<file path="src/rtl/seg7_capture.sv">
// seg7_capture: rebuilds a 32-bit hex value, decimal points and blank flags by
// watching a multiplexed, active-low 8-digit seven-segment display bus.
`default_nettype none

module seg7_capture #(
  parameter int STABLE_CYCLES = 4
) (
  input  logic        clk,
  input  logic        rstn,
  input  logic [7:0]  AN,
  input  logic [7:0]  segment,
  output logic [31:0] disp_num,
  output logic [7:0]  point,
  output logic [7:0]  blank,
  output logic        frame_valid,
  output logic        err
);

  localparam logic [7:0] HIT_COUNT = 8'(STABLE_CYCLES - 2);

  logic [7:0]  an_q, seg_q, an_prev, seg_prev;
  logic [7:0]  stab_cnt;
  logic [7:0]  mask, mask_next;
  logic [31:0] stage_num;
  logic [7:0]  stage_pt, stage_blank;

  logic        same, one_low, capture, glyph_ok, is_blank;
  logic [7:0]  sel;
  logic [2:0]  idx;
  logic [6:0]  glyph;
  logic [3:0]  nib;

  // Input register plus a delayed copy; stability is judged on registered data only.
  always_ff @(posedge clk or negedge rstn) begin
    if (!rstn) begin
      an_q     <= 8'h00;
      seg_q    <= 8'h00;
      an_prev  <= 8'h00;
      seg_prev <= 8'h00;
    end else begin
      an_q     <= AN;
      seg_q    <= segment;
      an_prev  <= an_q;
      seg_prev <= seg_q;
    end
  end

  assign same = ({an_q, seg_q} == {an_prev, seg_prev});

  always_ff @(posedge clk or negedge rstn) begin
    if (!rstn) begin
      stab_cnt <= 8'h00;
    end else if (!same) begin
      stab_cnt <= 8'h00;
    end else if (stab_cnt != 8'hFF) begin
      stab_cnt <= stab_cnt + 8'h01;
    end
  end

  assign sel     = ~an_q;
  assign one_low = (sel != 8'h00) && ((sel & (sel - 8'h01)) == 8'h00);
  // The counter passes HIT_COUNT exactly once per held value, so this fires once.
  assign capture = same && (stab_cnt == HIT_COUNT) && one_low;

  always_comb begin
    idx = 3'd0;
    for (int i = 0; i < 8; i++) begin
      if (sel[i]) idx = 3'(i);
    end
  end

  assign glyph    = ~{seg_q[1], seg_q[2], seg_q[3], seg_q[4], seg_q[5], seg_q[6], seg_q[7]};
  assign is_blank = (seg_q == 8'hFF);

  always_comb begin
    nib      = 4'h0;
    glyph_ok = 1'b1;
    case (glyph)
      7'h3F: nib = 4'h0;
      7'h06: nib = 4'h1;
      7'h5B: nib = 4'h2;
      7'h4F: nib = 4'h3;
      7'h66: nib = 4'h4;
      7'h6D: nib = 4'h5;
      7'h7D: nib = 4'h6;
      7'h07: nib = 4'h7;
      7'h7F: nib = 4'h8;
      7'h6F: nib = 4'h9;
      7'h77: nib = 4'hA;
      7'h7C: nib = 4'hB;
      7'h39: nib = 4'hC;
      7'h5E: nib = 4'hD;
      7'h79: nib = 4'hE;
      7'h71: nib = 4'hF;
      default: begin
        nib      = 4'h0;
        glyph_ok = 1'b0;
      end
    endcase
  end

  // A full mask publishes on the following edge; a capture on that same edge
  // belongs to the next frame.
  always_comb begin
    mask_next = (mask == 8'hFF) ? 8'h00 : mask;
    if (capture) mask_next[idx] = 1'b1;
  end

  always_ff @(posedge clk or negedge rstn) begin
    if (!rstn) begin
      mask        <= 8'h00;
      stage_num   <= 32'h0;
      stage_pt    <= 8'h00;
      stage_blank <= 8'h00;
      err         <= 1'b0;
    end else begin
      mask <= mask_next;
      err  <= capture && !is_blank && !glyph_ok;
      if (capture) begin
        stage_num[{idx, 2'b00} +: 4] <= is_blank ? 4'h0 : nib;
        stage_pt[idx]                <= !is_blank && !seg_q[0];
        stage_blank[idx]             <= is_blank;
      end
    end
  end

  always_ff @(posedge clk or negedge rstn) begin
    if (!rstn) begin
      disp_num    <= 32'h0;
      point       <= 8'h00;
      blank       <= 8'hFF;
      frame_valid <= 1'b0;
    end else begin
      frame_valid <= (mask == 8'hFF);
      if (mask == 8'hFF) begin
        disp_num <= stage_num;
        point    <= stage_pt;
        blank    <= stage_blank;
      end
    end
  end

endmodule

`default_nettype wire

</file>
<file path="config.mk">
export PLATFORM = asap7
export DESIGN_NAME = seg7_capture
export DESIGN_NICKNAME = d
export VERILOG_FILES = /design/src/rtl/seg7_capture.sv
export SDC_FILE = /design/constraint.sdc
export NUM_CORES = 1
export LEC_CHECK = 0
export BUFFER_PORTS_ARGS = -buffer_cell BUFx4_ASAP7_75t_R
export CAP_MARGIN = 15
export CORE_ASPECT_RATIO = 0.7
export CORE_MARGIN = 1
export CORE_UTILIZATION = 48
export CORNER = BC
export DETAILED_ROUTE_END_ITERATION = 8
export GPL_TIMING_DRIVEN = 1
export PLACE_DENSITY = 0.79
export SYNTH_ARGS = -nofsm -noshare
export SYNTH_HDL_FRONTEND = slang
export SYNTH_SLANG_ARGS = --single-unit
</file>
<file path="constraint.sdc">
# times in ps, capacitances in fF
create_clock -name clk -period 240 [get_ports clk]
set_input_delay 0 -clock clk [delete_from_list [all_inputs] [get_ports clk]]
set_output_delay 0 -clock clk [all_outputs]
set_load 1 [all_outputs]
</file>
==> results of run 1 <==
==> flip-flops by register name, indices dropped and copies added (netlist names) <==
register / flops
an_prev: 8
an_q: 8
blank: 8
disp_num: 32
err: 1
frame_valid: 1
mask: 8
point: 8
seg_prev: 8
seg_q: 8
stab_cnt: 8
stage_blank: 8
stage_num: 32
stage_pt: 8
==> cells by family (layout without fill, tap and decap cells) <==
group,count (synthesis),in the layout
adder cells (fa/ha/maj),1,1
AO/OA/AOI/OAI,145,145
other,1,146
flip-flops,146,146
XOR/XNOR,20,20
AND/OR/NAND/NOR,180,180
buffers and inverters,108,319
==> area by class of cell <==
type | count | area [sq um] | share of cell area
Clock buffer | 20 | 4.07 | 0.0314
Clock inverter | 12 | 2.74 | 0.0212
Inverter | 75 | 3.28 | 0.0254
Multi-Input combinational cell | 346 | 36.2 | 0.280
Sequential cell | 146 | 55.3 | 0.428
Tap cell | 86 | 2.51 | 0.0194
Tie cell | 146 | 6.39 | 0.0494
Timing Repair Buffer | 212 | 18.8 | 0.145
==> cell usage after synthesis (2+ instances only) <==
cell type,number,area (sq um)
OR4x1,13,1.33
BUFx2,27,1.97
OAI21x1,17,1.98
OR3x1,20,1.75
AO21x1,7,0.612
AND5x1,3,0.350
OR5x1,5,0.583
INVx1,75,3.28
AND4x1,16,1.63
AND3x1,34,2.97
DFFASRHQNx1,146,55.3
BUFx6f,3,0.437
NOR2x1,11,0.962
NAND3x1,2,0.321
AND2x2,6,0.525
OA211x2,3,0.350
OR2x2,9,0.787
NAND2x1,59,5.16
AOI21x1,44,5.13
XOR2x2,18,2.89
OA21x2,69,7.04
BUFx3,3,0.262
XNOR2x2,2,0.321
==> stage by stage <==
stage	utilization	hold slack [ps]	total power (uW)
finish	0.657	-0.317	1670
global route	0.657	0.162	1710
floorplan	-	-25.8	655
global placement	0.581	6.22	695
CTS	0.653	0.421	1670
detailed placement	0.581	6.28	696
==> power groups by stage <==
stage                     logic, uW  registers [uW]  clock network, uW
after global routing            173             561                978
after global placement          122             574                  0
after CTS                       159             561                947
after detailed placement        122             574                  0
final                           164             561                941
after floorplan                81.0             574                  0
==> cell usage in the layout (no fill, tap or decap), drive strengths merged <==
| master | netlist | routed |
|---|---|---|
| AND2 | 6 | 6 |
| AND3 | 34 | 34 |
| AND4 | 16 | 16 |
| AND5 | 4 | 4 |
| AO21 | 8 | 8 |
| AO22 | 1 | 1 |
| AO221 | 1 | 1 |
| AOI21 | 44 | 44 |
| AOI22 | 1 | 1 |
| BUF | 33 | 232 |
| CKINVDC | 0 | 7 |
| DFFASRHQN | 146 | 146 |
| INV | 75 | 80 |
| MAJ | 1 | 1 |
| NAND2 | 59 | 59 |
| NAND3 | 2 | 2 |
| NOR2 | 11 | 11 |
| OA21 | 69 | 69 |
| OA211 | 3 | 3 |
| OAI21 | 17 | 17 |
| OAI22 | 1 | 1 |
| OR2 | 9 | 9 |
| OR3 | 20 | 20 |
| OR4 | 14 | 14 |
| OR5 | 5 | 5 |
| TIEHI | 1 | 146 |
| XNOR2 | 2 | 2 |
| XOR2 | 18 | 18 |
==> tightest hold or removal path: cells and delay by family <==
kind,cells,cell delay (ps)
buffers and inverters,6,85
==> layer usage <==
layer	GRT usage	vias to the layer above
M3	0.175	482
M6	0	0
M1	-	2542
M7	0	-
M5	0.0232	0
M4	0.0300	48
M2	0.222	3859
==> path summary, 6_finish.rpt <==
kind                                        start                         to  slack, ps  cells past startpoint
min in group clk                            AN[6]          an_q[6]$_DFF_PN0_          4                      6
worst max register to register  an_q[1]$_DFF_PN0_  stage_num[24]$_DFFE_PN0P_         -6                      8
worst max-delay path            an_q[1]$_DFF_PN0_  stage_num[24]$_DFFE_PN0P_         -6                      8
max in group asynchronous                    rstn  stage_num[23]$_DFFE_PN0P_        147                      7
worst min register to register  mask[5]$_DFF_PN0_          mask[5]$_DFF_PN0_         38                      1
worst min-delay path                         rstn    stage_pt[7]$_DFFE_PN0P_       -0.3                      6
==> timing repair <==
action,CTS,global route
gates cloned,0,1
hold buffers,99,1
resized for setup,2,6
setup buffers,3,3
hold endpoints to repair,127,2
pin swaps,2,9
endpoints found under the setup margin,49,50
==> results.yml, run 1 <==
run_status:
  status: "finished with violations"
  violations: "hold timing, setup timing"
die:
  die_h_um: 13.9
  initial_utilization: 0.494
  row_count: 43
  io_pins: 68
  core_area_sq_um: 197
  dieArea_sq_um: 264
  die_w_um: 19.0
logic_synthesis:
  synthFlopType: "DFFASRHQNx1"
  synth_seq_cells: 146
  synthXorXnorAreaFrac: 0.0330
  synthSimpleGateAreaFrac: 0.173
  netlist_area_sq_um: 97.2
  synth_compound_area_frac: 0.162
  synth_comb_area_leader: "simple AND/OR/NAND/NOR gates"
  synth_area_per_cell_sq_um: 0.162
  ys_seq_area_frac: 0.569
  syn_inst: 601
  ys_warn_count: 1
  synth_fa_ha_area_frac: 0.00135
  synth.distinct_cells: 32
  async_reset_ff_frac: 1.00
place:
  post-dp-hpwl_um: 1250
  preCtsSetupSlack_ps: -9.01
  dpl-instance-area_sq_um: 114
  dp_cells: 904
  placement.io_buffers: 67
  gp_congestion: 0.586
grt:
  grt_max_degree: 91
  grt_pass1_wl_um: 3090
  gr-total-overflow: 0
  grt_pass1_vias: 6288
  grtUsageTotal: 0.0912
worst_setup_path:
  cp.arrival_ps: 301
  path_cells: "OR4x2 -> OAI21x1 -> AND4x1 -> AND5x2 -> BUFx6f -> BUFx6f -> AND4x1 -> AOI21x1"
  worstPathMaxFanout: 8
  cp_slowest_stage_delay_ps: 51
  start_kind: "flip-flop"
  crit_type: "flip-flop to flip-flop"
  cp-end-kind: "flip-flop"
  path_buf_inv: 2
  crit_family: "simple AND/OR/NAND/NOR gates"
  cp_slowest_cell: "DFFASRHQNx1"
  required_ps: 295
final_layout:
  diodes: 0
  final_area_sq_um: 129
  stdcell_count: 1043
  nets: 962
  drive_above_1_share: 0.379
  n_fill_cell: 898
  area_growth_pct: 33.0
sta:
  finalSetupViolCount: 37
  hold_slack_ps: -0.317
  fmaxAchievable_ghz: 4.07
  slew-limit-headroom: 0.360
  fin_worst_skew_ps: 3.73
  fin_ws_ps: -5.84
  hold_viol: 1
  slew_violations: 0
  finalSetupTns_ps: -102
  tightest_slew_ps: 205
  finalCriticalPeriod_ps: 246
  rsz0062_at_grt: "yes"
  fin_crit_sh: 1.02
clock_network:
  path_clk_slew_ps: 13
  cts_tree: "built"
  insertion_delay_ps: 63
  cts_max_level: 4
  cts_root_buf: "BUFx4"
  cts_sinks: 146
  cts_made_buffers: 17
  cts_max_path_buffers: 2
routing:
  initialDrtViolationCount: 140
  remaining_drc_errors: 0
  drt-total-wl_um: 1900
  dr.pass1.iters: 4
  dr_wl_m3_um: 937
  detail-route-antenna-nets: 0
  top_layer_used: "M5"
  vias: 6931
  m4_length_um: 221
  wl_m2_um: 706
  routedWlPerCell_um: 1.82
  viasPerCell: 6.65
pwr:
  p_per_area_nw_per_um2: 12900
  netSwitchingPower_uw: 522
  switching_share: 0.313
  combinationalPowerShare: 0.099
  clockPowerShare: 0.565
  seq_power_share: 0.337
  peakVddDrop_mv: 5.50
  intPower_uw: 1140
  cellLeakagePower_uw: 0.0690
worst_hold_path:
  hp-class: "input port to asynchronous set/reset pin"
job:
  maxCapViolCount: 0
No activity file was read; power rests on OpenSTA's default activity.
==> run 2: changes to the inputs <==
- REMOVE_ABC_BUFFERS: unset -> 1
==> run 2 against run 1 <==
Net effect:
- the flow still finishes with violations (hold timing, setup timing)
- total power hardly changed
- non-clock buffer count is 1 lower
- setup slack worse by 4.0 ps
- combinational power hardly changed
- worst hold slack hardly changed
- die area stayed put
- core utilization is 0.64 points lower
- final cell count hardly changed
- via count is 2.1% lower
- largest cell class unchanged
==> results.yml, run 2 (same netlist as run 1, synthesis figures left out) <==
place:
  preCtsSetupSlack_ps: -10.5
  dpl-instance-area_sq_um: 115
  post-dp-hpwl_um: 1250
  placement.io_buffers: 67
  gp_congestion: 0.585
routing:
  vias: 6784
  wl_m2_um: 721
  initialDrtViolationCount: 142
  detail-route-antenna-nets: 0
  drt-total-wl_um: 1880
  routedWlPerCell_um: 1.81
  m4_length_um: 182
  remaining_drc_errors: 0
  viasPerCell: 6.51
  dr_wl_m3_um: 938
  dr.pass1.iters: 4
worst_setup_path:
  start_kind: "flip-flop"
  cp-end-kind: "flip-flop"
  path_cells: "OR4x2 -> OR3x1 -> BUFx3 -> AOI21x1 -> AND5x2 -> BUFx3 -> NAND2x2 -> AOI21x1"
  cp.arrival_ps: 296
  required_ps: 286
  crit_type: "flip-flop to flip-flop"
  worstPathMaxFanout: 7
  cp_slowest_stage_delay_ps: 54
  cp_slowest_cell: "DFFASRHQNx1"
sta:
  fin_ws_ps: -9.84
  slew_violations: 0
  finalCriticalPeriod_ps: 250
  hold_slack_ps: -0.350
  fmaxAchievable_ghz: 4.00
  fin_crit_sh: 1.04
  hold_viol: 1
  finalSetupViolCount: 49
  finalSetupTns_ps: -319
  tightest_slew_ps: 108
  fin_worst_skew_ps: 3.86
  rsz0062_at_grt: "yes"
  slew-limit-headroom: 0.661
final_layout:
  final_area_sq_um: 128
  largest_registers: "disp_num x32, stage_num x32"
  diodes: 0
  final_cell_mix: "146 x DFFASRHQNx1, 146 x TIEHIx1, 99 x BUFx2, 75 x INVx1, 69 x OA21x2"
  nets: 962
  drive_above_1_share: 0.378
  area_growth_pct: 31.7
run_status:
  status: "finished with violations"
  violations: "hold timing, setup timing"
grt:
  gr-total-overflow: 0
  grt_pass1_vias: 6260
  grt_pass1_wl_um: 3070
  grt_max_degree: 55
  grtUsageTotal: 0.0905
die:
  dieArea_sq_um: 264
  io_pins: 68
  die_h_um: 13.9
  initial_utilization: 0.494
  core_area_sq_um: 197
  row_count: 43
  die_w_um: 19.0
pwr:
  power_uw: 1670
  peakVddDrop_mv: 7.57
  cellLeakagePower_uw: 0.0690
  p_per_area_nw_per_um2: 13000
clock_network:
  cts_root_buf: "BUFx4"
  cts_tree: "built"
  insertion_delay_ps: 62
  cts_made_buffers: 17
  cts_max_level: 4
  path_clk_slew_ps: 12
  cts_max_path_buffers: 2
  cts_sinks: 146
worst_hold_path:
  hp-class: "input port to asynchronous set/reset pin"
job:
  maxCapViolCount: 0
[run 2: final timing paths]
path	start	to	slack [ps]	cells past startpoint
max	an_q[0]$_DFF_PN0_	stage_num[22]$_DFFE_PN0P_	-10	8
max reg2reg	an_q[0]$_DFF_PN0_	stage_num[22]$_DFFE_PN0P_	-10	8
max in group asynchronous	rstn	blank[5]$_DFFE_PN1P_	149	6
min reg2reg	mask[5]$_DFF_PN0_	mask[5]$_DFF_PN0_	38	1
min in group clk	segment[0]	seg_q[0]$_DFF_PN0_	3	6
min	rstn	disp_num[29]$_DFFE_PN0P_	-0.4	5
[run 2: repair_timing]
action / CTS / global route
setup buffers: 1 / 2
gates cloned: 1 / 0
setup endpoints to repair: 52 / 55
pin swaps: 9 / 8
gates resized for setup: 6 / 4
hold endpoints to repair: 162 / 0
hold buffers: 99 / 0
[run 2: layer usage]
layer,track usage,vias up,part of all wire
M7,0,-,0
M6,0,0,0
M5,0.0205,0,0.021
M4,0.0266,49,0.097
M3,0.179,416,0.50
M2,0.219,3774,0.38
M1,-,2545,-
[run 2: power by group]
group,switching (uW),internal (uW),total (uW)
sequential,7.64,554,561
combinational,92.1,74.0,166
clock,357,583,940
[run 2: layout make-up]
cell class	instances	area [sq um]
clock buffer	25	4.94
clock inverter	6	0.481
fill	936	68.7
inverter	75	3.28
multi-input combinational	347	36.5
sequential	146	55.3
tap	86	2.51
tie	146	6.39
timing repair buffer	211	18.6
[run 2: worst max-delay path: cells and delay by family, from the launching register on]
kind            cells  cell delay [ps]
compound gates      2               27
simple gates        4              117
flops               1               54
buf+inv             2               32
[run 2: stage by stage]
step	cells	hold slack, ps	util
after floorplan	713	-25.8	-
after global placement	908	6.24	0.582
after detailed placement	908	6.28	0.582
after CTS	1040	0.182	0.649
after global routing	1042	1.32	0.651
final	1042	-0.350	0.651
==> run 3: changes to the inputs <==
- CORE_UTILIZATION: 48 -> 45
- PLACE_DENSITY: 0.79 -> 0.75
==> run 3 against run 2 <==
Net effect:
- the flow finishes with violations (setup timing)
- clock power is 2.2% higher
- final area up 0.73%
- combinational power grew 2%
- worst hold slack gained 1.3 ps
- via count increased by 0.63%
- total power increased by 1.5%
- flip-flop and latch count is the same
- critical path depth is 1 lower
- setup slack better by 1.5 ps
- critical path type unchanged
- largest cell class unchanged
- largest power group unchanged
==> results.yml, run 3 (same netlist as run 1, synthesis figures left out) <==
worst_setup_path:
  worstSetupStartpoint: "an_q[2]$_DFF_PN0_"
  r2r_cells: 7
  r2r_start: "an_q[2]$_DFF_PN0_"
  crit_type: "flip-flop to flip-flop"
  required_ps: 286
  cp.arrival_ps: 295
  cp-end-kind: "flip-flop"
  worstPathMaxFanout: 17
  start_kind: "flip-flop"
grt:
  grt_pass1_vias: 6090
  gr-usage-m2: 0.207
  m3_usage: 0.158
  gr-total-overflow: 0
  top_usage_layer: "M2"
  grt_max_degree: 50
  grtUsageTotal: 0.0835
  grt_pass1_wl_um: 3020
  global_route.usage.m4: 0.0265
place:
  dpl-instance-area_sq_um: 115
  gp_congestion: 0.577
  dp_cells: 913
  placement.io_buffers: 67
  post-dp-hpwl_um: 1280
final_layout:
  area_growth_pct: 32.7
  drive_above_1_share: 0.382
  diodes: 0
  final_cell_mix: "146 x DFFASRHQNx1, 146 x TIEHIx1, 100 x BUFx2, 75 x INVx1, 69 x OA21x2"
  n_fill_cell: 1025
  stdcell_count: 1051
  largest_registers: "disp_num x32, stage_num x32"
  nets: 966
  final_area_sq_um: 129
routing:
  routedWlPerCell_um: 1.79
  initialDrtViolationCount: 165
  detail-route-antenna-nets: 0
  remaining_drc_errors: 0
  dr.pass1.iters: 4
  vias: 6827
  viasPerCell: 6.50
  drt-total-wl_um: 1880
run_status:
  violations: "setup timing"
  status: "finished with violations"
pwr:
  p_per_area_nw_per_um2: 13100
  peakVddDrop_mv: 5.62
  power_uw: 1690
  cellLeakagePower_uw: 0.0693
die:
  die_w_um: 19.6
  core_area_sq_um: 213
  initial_utilization: 0.457
  io_pins: 68
  die_h_um: 14.3
  row_count: 45
  dieArea_sq_um: 280
sta:
  fin_ws_ps: -8.38
  rsz0062_at_grt: "yes"
  finalSetupTns_ps: -149
  slew-limit-headroom: 0.409
  hold_viol: 0
  finalSetupViolCount: 30
  finalCriticalPeriod_ps: 248
  fin_crit_sh: 1.03
  fmaxAchievable_ghz: 4.03
  fin_worst_skew_ps: 4.30
  slew_violations: 0
  tightest_slew_ps: 189
clock_network:
  cts_max_level: 4
  cts_tree: "built"
  insertion_delay_ps: 63
  cts_made_buffers: 17
  path_clk_slew_ps: 14
  cts_root_buf: "BUFx4"
  cts_max_path_buffers: 2
  cts_sinks: 146
job:
  maxCapViolCount: 0
worst_hold_path:
  min_from: "segment[0]"
  hp-class: "input port to flip-flop"
  whs_path_depth: 6
==> run 3: worst max-delay path: stages, from the launching register on <==
cell and delay, ps:
DFFASRHQNx1 53, OR4x2 42, OR3x1 27, AO21x1 18
OR5x1 35, BUFx6f 21, OA21x2 20, AOI21x1 9
==> run 3: timing repair <==
action | CTS | global route
pin swaps | 7 | 8
hold buffers | 97 | 2
endpoints found under the setup margin | 48 | 53
setup buffers | 4 | 2
gates resized for setup | 4 | 7
cloned | 0 | 1
hold endpoints to repair | 86 | 2
==> run 3: path summary, 6_finish.rpt <==
| check | end | slack (ps) |
|---|---|---|
| max in group asynchronous | blank[1]$_DFFE_PN1P_ | 137 |
| worst min register to register | mask[7]$_DFF_PN0_ | 38 |
| worst min-delay path | seg_q[0]$_DFF_PN0_ | 1 |
| min in group asynchronous | frame_valid$_DFF_PN0_ | 9 |
| worst max-delay path | stage_num[14]$_DFFE_PN0P_ | -8 |
| worst max register to register | stage_num[14]$_DFFE_PN0P_ | -8 |
==> run 3: power breakdown <==
group	internal (uW)	leakage [uW]	switching (uW)	total, uW
logic	76.8	0.0491	93.1	170
clock network	586	0.00514	376	961
registers	553	0.0151	7.95	561
==> run 3: area by class of cell <==
type | count | area, sq um | share of cell area
clock buffers | 25 | 4.90 | 0.0380
clock inverters | 7 | 0.875 | 0.00678
inverters | 75 | 3.28 | 0.0254
multi-input cells | 347 | 36.5 | 0.282
flip-flops and latches | 146 | 55.3 | 0.429
well taps | 90 | 2.62 | 0.0203
tie cells | 146 | 6.39 | 0.0495
repair buffers | 215 | 19.2 | 0.149
==> run 3: metrics by stage <==
step,utilization,setup WS [ps],hold slack [ps]
2_1_floorplan,-,-164,-25.8
3_3_place_gp,0.541,-8.32,6.25
3_5_place_dp,0.541,-13.1,6.29
4_1_cts,0.603,-4.08,0.0625
5_1_grt,0.607,-13.1,0.205
6_report,0.607,-8.38,0.997
==> run 3: metal layers <==
| metal | vias to the layer above | wire, um | part of all wire |
|---|---|---|---|
| M7 | - | 0 | 0 |
| M6 | 0 | 0 | 0 |
| M5 | 0 | 37 | 0.020 |
| M4 | 57 | 206 | 0.11 |
| M3 | 438 | 905 | 0.48 |
| M2 | 3778 | 731 | 0.39 |
| M1 | 2554 | - | - |
